File: config.mk
export PLATFORM = ihp-sg13g2
export DESIGN_NAME = div_14_7_seq
export DESIGN_NICKNAME = d
export VERILOG_FILES = /design/src/rtl/div_pkg.sv /design/src/rtl/div_step.sv /design/src/rtl/div_14_7_seq.sv
export SDC_FILE = /design/constraint.sdc
export NUM_CORES = 1
export LEC_CHECK = 0
export BUFFER_PORTS_ARGS = -buffer_cell sg13g2_buf_2
export CORE_MARGIN = 17
export CORE_UTILIZATION = 37
export CTS_CLUSTER_DIAMETER = 80
export CTS_CLUSTER_SIZE = 5
export DETAILED_ROUTE_END_ITERATION = 10
export HOLD_SLACK_MARGIN = 0.02
export PLACE_DENSITY = 0.66
export SLEW_MARGIN = 20
export SYNTH_ARGS = -nofsm -noshare
export SYNTH_HDL_FRONTEND = slang
export SYNTH_SLANG_ARGS = --single-unit
File: constraint.sdc
create_clock -name clk -period 4.95 [get_ports clk]
set_clock_uncertainty 0.2 [all_clocks]
set_input_delay 0.99 -clock clk [delete_from_list [all_inputs] [get_ports clk]]
set_output_delay 0.99 -clock clk [all_outputs]
set_load 0.01 [all_outputs]
File: src/rtl/div_pkg.sv
// Shared types and constants for the sequential restoring divider.
package div_pkg;
  localparam int WIDTH_DEF = 7;

  typedef enum logic [1:0] {IDLE, CALC, DONE} state_t;

  function automatic int cnt_width(input int w);
    return $clog2(w + 1);
  endfunction

  localparam int CNT_W = cnt_width(WIDTH_DEF);
endpackage

File: src/rtl/div_step.sv
// One combinational restoring-division step: shift in a dividend bit, trial-subtract the divisor.
module div_step
  import div_pkg::*;
#(
  parameter int WIDTH = WIDTH_DEF
) (
  input  logic [WIDTH:0]   i_r,
  input  logic             i_bit,
  input  logic [WIDTH-1:0] i_div,
  output logic [WIDTH:0]   o_r,
  output logic             o_q
);
  logic [WIDTH:0] w_t;
  logic           w_unused;

  // R never exceeds the divisor on a fitting quotient, so its top bit is dropped by the shift.
  assign w_t      = {i_r[WIDTH-1:0], i_bit};
  assign w_unused = i_r[WIDTH];

  always_comb begin
    o_r = w_t;
    o_q = 1'b0;
    if (w_t >= {1'b0, i_div}) begin
      o_r = w_t - {1'b0, i_div};
      o_q = 1'b1;
    end
  end
endmodule

File: src/rtl/div_14_7_seq.sv
// Sequential 2W/W unsigned restoring divider with valid/ready handshakes, one quotient bit per cycle.
// Define DIV_FAST_EXIT_EN to send divide-by-zero and overflow operations straight to DONE.
module div_14_7_seq
  import div_pkg::*;
#(
  parameter int WIDTH = WIDTH_DEF
) (
  input  logic                 clk,
  input  logic                 rst_n,
  input  logic                 in_valid,
  output logic                 in_ready,
  input  logic [2*WIDTH-1:0]   dividend,
  input  logic [WIDTH-1:0]     divisor,
  output logic                 out_valid,
  input  logic                 out_ready,
  output logic [WIDTH-1:0]     quotient,
  output logic [WIDTH-1:0]     remainder,
  output logic                 ovf,
  output logic                 dbz
);
  localparam int CW = cnt_width(WIDTH);

  state_t           r_state;
  state_t           w_state_nxt;
  logic [CW-1:0]    r_cnt;
  logic [WIDTH:0]   r_rem;
  logic [WIDTH-1:0] r_shift;
  logic [WIDTH-1:0] r_q;
  logic [WIDTH-1:0] r_div;
  logic [WIDTH-1:0] r_lo;
  logic             r_exc_ovf;
  logic             r_exc_dbz;
  logic [WIDTH-1:0] r_quo_o;
  logic [WIDTH-1:0] r_rem_o;
  logic             r_ovf_o;
  logic             r_dbz_o;

  logic             w_take_in;
  logic             w_last;
  logic             w_dbz_in;
  logic             w_ovf_in;
  logic [WIDTH:0]   w_step_r;
  logic             w_step_q;

  function automatic logic [WIDTH-1:0] sat_quotient();
    return '1;
  endfunction

  function automatic logic [WIDTH-1:0] sat_remainder(input logic is_dbz,
                                                     input logic [WIDTH-1:0] lo);
    return is_dbz ? lo : '0;
  endfunction

  assign w_take_in = (r_state == IDLE) && in_valid;
  assign w_last    = (r_cnt == CW'(WIDTH - 1));
  assign w_dbz_in  = (divisor == '0);
  assign w_ovf_in  = !w_dbz_in && (dividend[2*WIDTH-1:WIDTH] >= divisor);

  assign in_ready  = rst_n && (r_state == IDLE);
  assign out_valid = (r_state == DONE);
  assign quotient  = r_quo_o;
  assign remainder = r_rem_o;
  assign ovf       = r_ovf_o;
  assign dbz       = r_dbz_o;

  div_step #(.WIDTH(WIDTH)) u_step (
    .i_r   (r_rem),
    .i_bit (r_shift[WIDTH-1]),
    .i_div (r_div),
    .o_r   (w_step_r),
    .o_q   (w_step_q)
  );

  always_comb begin
    w_state_nxt = r_state;
    case (r_state)
      IDLE: begin
        if (in_valid) begin
`ifdef DIV_FAST_EXIT_EN
          w_state_nxt = (w_dbz_in || w_ovf_in) ? DONE : CALC;
`else
          w_state_nxt = CALC;
`endif
        end
      end
      CALC:    if (w_last)    w_state_nxt = DONE;
      DONE:    if (out_ready) w_state_nxt = IDLE;
      default: w_state_nxt = IDLE;
    endcase
  end

  // Control: state and iteration counter
  always_ff @(posedge clk or negedge rst_n) begin
    if (!rst_n) begin
      r_state <= IDLE;
      r_cnt   <= '0;
    end else begin
      r_state <= w_state_nxt;
      if (w_take_in)              r_cnt <= '0;
      else if (r_state == CALC)   r_cnt <= r_cnt + CW'(1);
    end
  end

  // Working datapath: operand capture and one restoring step per CALC cycle
  always_ff @(posedge clk) begin
    if (w_take_in) begin
      r_rem     <= {1'b0, dividend[2*WIDTH-1:WIDTH]};
      r_shift   <= dividend[WIDTH-1:0];
      r_lo      <= dividend[WIDTH-1:0];
      r_div     <= divisor;
      r_q       <= '0;
      r_exc_dbz <= w_dbz_in;
      r_exc_ovf <= w_ovf_in;
    end else if (r_state == CALC) begin
      r_rem   <= w_step_r;
      r_shift <= r_shift << 1;
      r_q     <= {r_q[WIDTH-2:0], w_step_q};
    end
  end

  // Result registers: loaded only on entry to DONE, held through and after the output handshake
  always_ff @(posedge clk or negedge rst_n) begin
    if (!rst_n) begin
      r_quo_o <= '0;
      r_rem_o <= '0;
      r_ovf_o <= 1'b0;
      r_dbz_o <= 1'b0;
    end else begin
`ifdef DIV_FAST_EXIT_EN
      if (w_take_in && (w_dbz_in || w_ovf_in)) begin
        r_quo_o <= sat_quotient();
        r_rem_o <= sat_remainder(w_dbz_in, dividend[WIDTH-1:0]);
        r_ovf_o <= w_ovf_in;
        r_dbz_o <= w_dbz_in;
      end
`endif
      if ((r_state == CALC) && w_last) begin
        r_ovf_o <= r_exc_ovf;
        r_dbz_o <= r_exc_dbz;
        if (r_exc_dbz || r_exc_ovf) begin
          r_quo_o <= sat_quotient();
          r_rem_o <= sat_remainder(r_exc_dbz, r_lo);
        end else begin
          r_quo_o <= {r_q[WIDTH-2:0], w_step_q};
          r_rem_o <= w_step_r[WIDTH-1:0];
        end
      end
    end
  end
endmodule
Yosys cells after proc, flatten, opt, wreduce, memory -nomap -nowiden
Cells that the tools add are included.
{"block": "totals", "reg_bits": 57, "latch_bits": 0, "mem_bits_rw": 0, "mem_bits_ro": 0, "inputBits": 25, "out_inout_bits": 18, "word_cells": 48, "memories": 0}
{"block": "classes", "addsub": 2, "mul": 0, "div_mod_pow": 0, "order_cmp": 2, "n_eq_ne": 6, "shifts": 0, "mux": 15, "bitwise_logic": 0, "n_reduce_logical": 10}
{"op": "2-to-1 mux 7 bit", "n": 8}
{"op": "greater-or-equal comparator 8 x 7 -> 1 bit", "n": 1}
{"op": "greater-or-equal comparator 7 bit", "n": 1}
{"op": "zero test 7 bit", "n": 1}
{"op": "subtractor 7 bit", "n": 1}
{"op": "2-to-1 mux 2 bit", "n": 3}
{"op": "2-to-1 mux 3 bit", "n": 2}
{"op": "one-hot mux 2 bit (3 select lines)", "n": 1}
{"op": "logical AND 1 bit", "n": 4}
{"op": "!= test 2 bit, second input constant", "n": 2}
{"op": "adder 3 x 1 -> 3 bit, second input constant", "n": 1}
{"op": "== test 3 bit, second input constant", "n": 1}
{"op": "AND reduction 3 bit", "n": 1}
{"op": "== test 2 x 1 -> 1 bit, second input constant", "n": 1}
{"op": "== test 2 bit, second input constant", "n": 1}
{"op": "zero test 2 bit", "n": 1}
{"op": "!= test 2 x 1 -> 1 bit, second input constant", "n": 1}
{"op": "nonzero test 2 bit", "n": 1}
{"op": "zero test 1 bit", "n": 1}
{"op": "logical OR 1 bit", "n": 1}
{"op": "2-to-1 mux 1 bit", "n": 1}

Longest topological paths before layout
Gate-level depths: netlist (run 1).
{"block": "depth", "word_depth": 4, "depth_mapped": 7, "depth_no_buf": 7}

Cells and area by module
From an unflattened synthesis (run 1), not the netlist that was laid out.
{"block": "hier_totals", "hier_cells": 332, "area_unflattened_um2": 5396.7}
{"mod": "div_14_7_seq", "instances": 1, "cells_per_inst": 277, "area_per_inst_um2": 4821.6}
{"mod": "div_step", "instances": 1, "cells_per_inst": 55, "area_per_inst_um2": 575.1}

Least setup slack after synthesis (run 1)
No wires, ideal clock.
{"block": "synth_timing", "kind": "input to output", "start": "in rst_n", "end": "out in_ready", "arrival_ps": 1076, "required_ps": 3760, "slack_ps": 2684, "stages": 1, "n_path_buf": 0, "path_cell_list": "and2_1"}
{"block": "synth_via", "elab_chain_cells": 1}
{"item": "start: declaration", "line_no": "div_14_7_seq.sv:9", "rtl": "input logic rst_n,"}
{"item": "logical AND 1 bit", "line_no": "div_14_7_seq.sv:59", "rtl": "assign in_ready = rst_n && (r_state == IDLE);"}
{"item": "end: declaration", "line_no": "div_14_7_seq.sv:11", "rtl": "output logic in_ready,"}
Every way passes these cells.

Worst setup path after layout (run 1)
Ends and elaborated chain as after synthesis.

==> flow_summary.toml, run 1 <==
[clock_network]
cts_buffers = 17
cts_resized = 0
postCtsSetupRepairBufs = 0
clockBufferDepth = 2
clock-sinks = 57
insertion_delay_ns = 0.33
cts_tree = "done"
hold_buffers = 0
path_clk_slew_ns = 0.03
cts.htree.levels = 4
cts.root.buffer_cell = "buf_4"

[sta]
setup_violations = 0
slew_violations = 0
slew-limit-headroom_pct = 84.1
timing.final.crit_share_pct = 50.0
finalHoldViolCount = 0
layout_min_cycle_time_ns = 2.47
fin_setup_tns_ns = 0
rsz0062_at_grt = "false"
fmax_mhz = 404
tightest_slew_ns = 0.399
drv_fanout = 1

[worst_setup_path]
r2r_slack_ns = 3.14
path_max_fanout = 7
reg2reg_to = "r_rem[3]"
critPathLaunchType = "input pin"
critPathCaptureType = "output pin"
worstPathRequired_ns = 3.76
criticalPathCategory = "in2out"
reg2reg_from = "r_rem[2]"
arrival_ns = 1.28
ff2ff_path_depth = 7

[floorplan]
core_area_um2 = 14800
dieArea_um2 = 24700
taps = 0
start_util_pct = 37.9
dieHeight_um = 157
std_cell_rows = 32
die_x_um = 157
io-pin-count = 43

[flow_run]
maxCapViolations = 0

[finish]
drive_gt1_share_pct = 13.6
nFillCells = 928
insertedDiodeCount = 0
syn_to_final_growth_pct = 20.2
nets = 484

[yosys]
synth_area_um2 = 5610
avgSynthCellArea_um2 = 15.8
ys_types = 29
synth_top_cell_by_area = "dfrbpq_1"
synthTopCellsByArea = "dfrbpq_1 (50%), o21ai_1 (9.9%), nand2_1 (4.3%), mux2_1 (4.2%), a21oi_1 (3.7%)"
synth-seq-cells = 57
synth_common_cells = "o21ai_1 (61), dfrbpq_1 (57), nand2_1 (33)"
synthCells = 354
yosysTopAreaCellShare_pct = 49.8
synth-warning-count = 1
synth.most_common_cell = "o21ai_1"
yosysSeqAreaShare_pct = 49.8
ys.flop_type = "dfrbpq_1"

[power]
power_w = 0.00215
power.density_nw_per_um2 = 319
cellLeakagePower_nw = 530
peakVddDrop_v = 0.00384

[grt]
grt_antenna_before_repair = 0
grt_max_degree = 17
track_usage_pct = 6.62
grt_pass1_vias = 2860
grt_pass1_wl_mm = 18.0
overflow = 0

[routing]
drtIter0Drc = 165
route.final.wire_length_mm = 11.3
firstDrtPassIters = 4
vias = 2777
drc_errors = 0
via_per_inst = 5.98
post_drt_wl_per_cell_um = 24.3
final_antenna_net_count = 0

[hold_path]
hold-path-endpoint = "dbz"
worstHoldStart = "dbz"
hold_depth = 2
hold_path.class = "reg2reg"

[placed_design]
gp_congestion = 0.483
port_buffers = 42
dp_hpwl_mm = 8.66

[status]
status = "complete, but fails checks"
violations = "fanout limit"
-- metrics by stage --
stage / instances / worst slack, ns / hold WS [ns] / util [%] / instance area [um^2]
finish: 464 / 2.48 / 0.0924 / 45.5 / 6740
floorplan: 389 / 2.68 / 0.0684 / - / 5860
global placement: 440 / 2.47 / 0.0808 / 42.6 / 6310
global route: 464 / 2.45 / 0.120 / 45.5 / 6740
detailed placement: 440 / 2.47 / 0.0807 / 42.6 / 6310
CTS: 464 / 2.47 / 0.0966 / 45.5 / 6740
-- flip-flops by register name, summed over array words and instances (netlist names), 3 cells and up --
signal	count
r_lo	7
r_rem	7
r_shift	7
r_div	7
quotient	7
remainder	7
r_cnt	3
r_q	6
-- power by group --
part / switching (W) / internal (W) / total (W)
registers: 0.000107 / 0.000923 / 0.00103
clock network: 0.000141 / 0.000247 / 0.000389
logic: 0.000415 / 0.000316 / 0.000730
total: 0.000662 / 0.00149 / 0.00215
-- worst max-delay path by stage --
| stage | from | to | slack [ns] | cells past startpoint |
|---|---|---|---|---|
| finish | rst_n | in_ready | 2.48 | 3 |
| global route | rst_n | in_ready | 2.45 | 3 |
| CTS | rst_n | in_ready | 2.47 | 3 |
| detailed placement | rst_n | in_ready | 2.47 | 3 |
| global placement | rst_n | in_ready | 2.47 | 3 |
| floorplan | rst_n | in_ready | 2.68 | 1 |
-- cells by family after synthesis --
group	Yosys count	synth area share [%]
other cells	1	0.129
buf+inv	43	4.66
mux	15	4.92
flops	57	49.8
simple gates	122	19.5
compound gates	108	18.9
xor+xnor	8	2.07
-- critical path, cell delays in order --
cell and delay (ns):
buf_2 0.11, and2_1 0.11, buf_2 0.08
-- layer usage --
metal | GRT usage [%] | wire (um) | part of all wire (%)
Metal3 | 10.8 | 5090 | 45
Metal2 | 15.7 | 5670 | 50
Metal5 | 0 | 0 | 0
Metal4 | 0.554 | 523 | 4.6
-- layout make-up --
type | instances | area [um^2] | area share, %
sequential | 57 | 2790 | 41.4
multi-input combinational | 253 | 2550 | 37.8
clock inverter | 7 | 38.1 | 0.565
inverter | 28 | 152 | 2.26
clock buffer | 17 | 392 | 5.82
tie | 36 | 261 | 3.88
timing repair buffer | 66 | 555 | 8.24
-- cell usage in the layout, fill, tap and decap left out, types with 11 or more instances in the layout --
cell / instances
o21ai_1: 61
dfrbpq_1: 57
buf_2: 42
tiehi: 36
inv_1: 35
nand2_1: 33
buf_1: 24
a21oi_1: 23
buf_8: 16
nand3_1: 15
nor2b_1: 13
mux2_1: 13
nor2_1: 12
and2_1: 11
(Power assumes the default switching activity.)
==> run 2, diff against run 1 <==
--- a/config.mk
+++ b/config.mk
@@ -5,6 +5,7 @@
 export SDC_FILE = /design/constraint.sdc
 export NUM_CORES = 1
 export LEC_CHECK = 0
+export ABC_AREA = 1
 export BUFFER_PORTS_ARGS = -buffer_cell sg13g2_buf_2
 export CORE_MARGIN = 17
 export CORE_UTILIZATION = 37
@@ -12,7 +13,7 @@
 export CTS_CLUSTER_SIZE = 5
 export DETAILED_ROUTE_END_ITERATION = 10
 export HOLD_SLACK_MARGIN = 0.02
-export PLACE_DENSITY = 0.66
+export PLACE_DENSITY = 0.69
 export SLEW_MARGIN = 20
 export SYNTH_ARGS = -nofsm -noshare
 export SYNTH_HDL_FRONTEND = slang
==> constraint.sdc (replaced) <==
create_clock -name clk -period 2.2 [get_ports clk]
set_clock_uncertainty 0.2 [all_clocks]
set_input_delay 0.44 -clock clk [delete_from_list [all_inputs] [get_ports clk]]
set_output_delay 0.44 -clock clk [all_outputs]
set_load 0.01 [all_outputs]
==> flow_summary.toml, run 2 <==
[worst_setup_path]
worst_path_max_delay_cell = "dfrbpq_1"
path_max_fanout = 8
crit_chain = "inv_2 -> nor2_2 -> o21ai_1 -> nand2_1 -> nand2_2 -> nand2_2 -> nand2_2 -> nand2_2 -> nand2_2 -> nand2_2 -> nand2_2 -> nand2_2 -> nand2_2 -> buf_1 -> nand2_1 -> nand2_1 -> nand3_1 -> a21oi_1"
worstSetupStartpoint = "r_div[0]"
critPathCaptureType = "register"
worstPathRequired_ns = 2.20
reg2reg_to = "remainder[0]"
crit_top_cell = "nand2_2"
r2r_slack_ns = 0.40
reg2reg_from = "r_div[0]"
arrival_ns = 1.80
cp_slowest_stage_delay_ns = 0.20
ff2ff_path_depth = 18
critPathLaunchType = "register"
criticalPathCategory = "reg2reg"

[yosys]
synthTopCellsByArea = "dfrbpq_1 (57%), o21ai_1 (9.8%), a22oi_1 (6.2%), nand2_1 (5.8%), inv_1 (4.9%)"
ys.flop_type = "dfrbpq_1"
synth_area_um2 = 4880
synth-warning-count = 1
ys_types = 23
yosysSeqAreaShare_pct = 57.2
synth_top_cell_by_area = "dfrbpq_1"
synth.most_common_cell = "dfrbpq_1"
avgSynthCellArea_um2 = 16.3
synth-seq-cells = 57
synthCells = 299
synth_common_cells = "dfrbpq_1 (57), o21ai_1 (53), inv_1 (44)"
yosysTopAreaCellShare_pct = 57.2

[clock_network]
clock-sinks = 57
cts.htree.levels = 4
cts.root.buffer_cell = "buf_4"
cts_tree = "done"
cts_buffers = 17
insertion_delay_ns = 0.33
postCtsSetupRepairBufs = 0
hold_buffers = 0
cts_resized = 0
clockBufferDepth = 2
path_clk_slew_ns = 0.03

[flow_run]
maxCapViolations = 0

[routing]
firstDrtPassIters = 4
route.final.wire_length_mm = 8.84
wl_metal3_mm = 3.71
final_antenna_net_count = 0
drtIter0Drc = 125
drc_errors = 0
via_per_inst = 5.34
post_drt_wl_per_cell_um = 21.8
vias = 2170
drt-metal2-wl_mm = 4.98
dr_wl_metal4_um = 147

[status]
violations = "fanout limit"
status = "complete, but fails checks"

[finish]
multi_input_area_um2 = 1740
regArea_um2 = 2790
final_cells = 406
drive_gt1_share_pct = 18.5
nets = 426
nFillCells = 777
syn_to_final_growth_pct = 22.4
final_common_cell = "dfrbpq_1"
final_cell_mix = "dfrbpq_1 (57), o21ai_1 (53), inv_1 (51), buf_2 (42), nand2_1 (39)"
insertedDiodeCount = 0

[hold_path]
worstHoldStart = "r_q[3]"
hold_path.class = "reg2reg"
hold_depth = 2
hold-path-endpoint = "r_q[3]"

[placed_design]
gp_congestion = 0.479
dp_cells = 382
dp_hpwl_mm = 6.93
pre_cts_ws_ns = 0.436
port_buffers = 42

[floorplan]
core_area_um2 = 12500
die_x_um = 149
taps = 0
dieArea_um2 = 22200
std_cell_rows = 29
start_util_pct = 39.0
dieHeight_um = 149
io-pin-count = 43

[sta]
drv_fanout = 1
fmax_mhz = 555
timing.final.crit_share_pct = 82.0
setup_violations = 0
tightest_slew_ns = 0.310
slew_violations = 0
layout_setup_ws_ns = 0.397
rsz0062_at_grt = "false"
slew-limit-headroom_pct = 87.6
fin_setup_tns_ns = 0
layout_min_cycle_time_ns = 1.80
finalHoldViolCount = 0

[grt]
grt_max_degree = 17
grt_pass1_vias = 2342
grt_antenna_before_repair = 0
metal3_usage_pct = 9.19
grt_use_metal2_pct = 15.3
gr-usage-metal4_pct = 0.125
top_usage_layer = "Metal2"
overflow = 0
track_usage_pct = 5.98
grt_pass1_wl_mm = 14.6

[power]
cellLeakagePower_nw = 434
power.density_nw_per_um2 = 760
peakVddDrop_v = 0.00842
run 2: changes by cell type after synthesis, sizes merged, moves of 10 or more:
cell   change
nand2     +19
inv       +18
a21oi     -18
mux2      -15
and2      -10
a22oi     +18
nand3     -11
nor2b     -13
run 2: worst max-delay path by stage:
stage,slack [ns],end
2_1_floorplan,0.73,r_rem[5]
3_3_place_gp,0.48,r_rem[1]
3_5_place_dp,0.44,remainder[0]
4_1_cts,0.41,remainder[0]
5_1_grt,0.17,remainder[0]
6_report,0.40,remainder[0]
run 2: cell families (layout without fill, tap and decap cells):
kind of cell	Yosys count	count (layout)	synth area share (%)
buffers and inverters	56	128	7.02
AOI/OAI and AO/OA	89	89	17.7
DFF	57	57	57.2
xor gates and xnor gates	12	12	3.57
and+or+nand+nor	84	84	14.4
other	1	36	0.149
run 2: layout make-up:
class / count / area share, %
Inverter: 46 / 4.25
Timing Repair Buffer: 58 / 8.32
Multi-Input combinational cell: 185 / 29.1
Clock buffer: 17 / 6.56
Sequential cell: 57 / 46.7
Clock inverter: 7 / 0.638
Tie cell: 36 / 4.37
run 2: layer usage:
layer	vias to the layer above	share of wire, %
Metal1	1208	-
Metal2	939	56
Metal3	23	42
Metal4	0	1.7
Metal5	-	0
run 2: per-stage QoR:
step / utilization [%] / hold slack [ns] / cell area [um^2] / total power [W]
floorplan: - / 0.0679 / 5140 / 0.00330
global placement: 44.3 / 0.0779 / 5550 / 0.00366
detailed placement: 44.3 / 0.0821 / 5550 / 0.00370
CTS: 47.7 / 0.0814 / 5980 / 0.00458
global route: 47.7 / 0.0729 / 5980 / 0.00488
finish: 47.7 / 0.0911 / 5980 / 0.00455
run 2: power by group:
part	internal [W]	switching [W]	total (W)
clock	0.000556	0.000303	0.000859
sequential	0.00209	0.000212	0.00231
combinational	0.000560	0.000819	0.00138
total	0.00321	0.00133	0.00455
run 2: worst max-delay path: cells and delay by family (launching register included):
family | cells | cell delay (ns)
flops | 1 | 0.20
compound gates | 2 | 0.23
buf+inv | 2 | 0.23
simple gates | 14 | 0.83
==> run 3, diff against run 2 <==
--- a/config.mk
+++ b/config.mk
@@ -13,7 +13,7 @@
 export CTS_CLUSTER_SIZE = 5
 export DETAILED_ROUTE_END_ITERATION = 10
 export HOLD_SLACK_MARGIN = 0.02
-export PLACE_DENSITY = 0.69
+export PLACE_DENSITY = 0.67
 export SLEW_MARGIN = 20
 export SYNTH_ARGS = -nofsm -noshare
 export SYNTH_HDL_FRONTEND = slang
==> constraint.sdc (replaced) <==
create_clock -name clk -period 1.8 [get_ports clk]
set_clock_uncertainty 0.2 [all_clocks]
set_input_delay 0.36 -clock clk [delete_from_list [all_inputs] [get_ports clk]]
set_output_delay 0.36 -clock clk [all_outputs]
set_load 0.01 [all_outputs]
==> flow_summary.toml, run 3 (synthesis gave the netlist of run 2 again) <==
[status]
status = "complete, but fails checks"
violations = "fanout limit"

[worst_setup_path]
r2r_slack_ns = 0.12
worstSetupStartpoint = "r_div[1]"
ff2ff_path_depth = 17
worstPathRequired_ns = 1.81
critPathCaptureType = "register"
crit_end = "remainder[0]"
reg2reg_from = "r_div[1]"
arrival_ns = 1.69
path_max_fanout = 8
reg2reg_to = "remainder[0]"
worst_path_max_delay_cell = "dfrbpq_1"
criticalPathCategory = "reg2reg"
crit_chain = "inv_2 -> nor2_1 -> o21ai_1 -> nand2_1 -> nand2_2 -> nand2_2 -> nand2_2 -> nand2_2 -> nand2_2 -> nand2_2 -> nand2_2 -> nand2_2 -> nand2_2 -> buf_8 -> nand3_1 -> nand3_1 -> a21oi_1"
crit_top_cell = "nand2_2"
cp_slowest_stage_delay_ns = 0.19
critPathLaunchType = "register"

[sta]
setup_violations = 0
slew-limit-headroom_pct = 86.5
finalHoldViolCount = 0
layout_min_cycle_time_ns = 1.68
timing.final.crit_share_pct = 93.6
drv_fanout = 1
slew_violations = 0
fmax_mhz = 594
fin_setup_tns_ns = 0
tightest_slew_ns = 0.339
rsz0062_at_grt = "true"

[floorplan]
std_cell_rows = 29
io-pin-count = 43
taps = 0
die_x_um = 149
core_area_um2 = 12500
start_util_pct = 39.0
dieHeight_um = 149
dieArea_um2 = 22200

[grt]
overflow = 0
track_usage_pct = 6.05
grt_pass1_wl_mm = 14.7
grt_antenna_before_repair = 0
grt_pass1_vias = 2393
grt_max_degree = 17

[finish]
drive_gt1_share_pct = 19.8
nets = 440
final_core_util_pct = 49.3
finalInstanceArea_um2 = 6170
insertedDiodeCount = 0
final_cells = 420
nFillCells = 749
syn_to_final_growth_pct = 26.3
final_common_cell = "dfrbpq_1"
final_cell_mix = "dfrbpq_1 (55), o21ai_1 (53), inv_1 (50), buf_2 (46), nand2_1 (39)"

[placed_design]
gp_congestion = 0.475
dp_cells = 388
placed_cell_area_um2 = 5600
port_buffers = 42
dp_hpwl_mm = 7.13

[clock_network]
path_clk_slew_ns = 0.03
cts_buffers = 17
cts.htree.levels = 4
clockBufferDepth = 2
clock-sinks = 57
cts_tree = "done"
cts.root.buffer_cell = "buf_4"
insertion_delay_ns = 0.33

[flow_run]
maxCapViolations = 0

[routing]
drc_errors = 0
via_per_inst = 5.41
drtIter0Drc = 122
route.final.wire_length_mm = 9.20
post_drt_wl_per_cell_um = 21.9
firstDrtPassIters = 4
vias = 2273
final_antenna_net_count = 0

[power]
power_w = 0.00564
power.density_nw_per_um2 = 913
peakVddDrop_v = 0.0184
cellLeakagePower_nw = 430

[hold_path]
hold_path.class = "in2reg"
[run 3: changes by cell type in the layout (fill, tap and decap cells not counted), sizes merged]
cell / delta
buf: +7
dlygate4sd3: +7
[run 3: repair_timing]
item	CTS	global route
endpoints found under the hold margin	6	3
resized for setup	0	5
setup buffers	0	1
setup endpoints to repair	0	10
hold buffers	5	2
[run 3: worst min-delay path by stage]
stage,endpoint,startpoint,slack (ns),depth (start not counted)
final,r_lo[3],dividend[3],0.04,3
after global routing,r_lo[3],dividend[3],0.03,3
after CTS,r_state[1],out_ready,0.02,3
after detailed placement,r_q[1],r_q[1],0.09,2
after global placement,r_q[1],r_q[1],0.08,2
after floorplan,r_q[1],r_q[1],0.07,2
[run 3: critical path, delay by kind of cell (launching register included)]
kind | cells | cell delay [ns]
simple gates | 13 | 0.84
buf+inv | 2 | 0.15
flops | 1 | 0.19
compound gates | 2 | 0.19
[run 3: layout make-up]
type,count,area (um^2),share of cell area [%]
timing repair buffer,72,686,11.1
tie,36,261,4.23
sequential,57,2800,45.3
multi-input combinational,185,1740,28.2
clock buffer,17,392,6.35
clock inverter,7,38.1,0.617
inverter,46,256,4.15
[run 3: stage by stage]
stage	setup slack, ns	hold slack, ns
after floorplan	0.334	0.0679
after global routing	-0.0207	0.0286
final	0.115	0.0450
after CTS	0.0680	0.0227
after global placement	0.163	0.0785
after detailed placement	0.130	0.0858
[run 3: layer usage]
| layer | wire, um | share of wire, % | track usage [%] | up-vias |
|---|---|---|---|---|
| Metal1 | - | - | - | 1235 |
| Metal2 | 4980 | 54 | 15.3 | 1002 |
| Metal3 | 4040 | 44 | 9.54 | 36 |
| Metal4 | 178 | 1.9 | 0 | 0 |
| Metal5 | 0 | 0 | 0 | - |
[run 3: report_power, final]
group | total (W) | internal (W) | switching [W]
sequential | 0.00283 | 0.00256 | 0.000261
clock | 0.00106 | 0.000680 | 0.000375
combinational | 0.00175 | 0.000747 | 0.00101
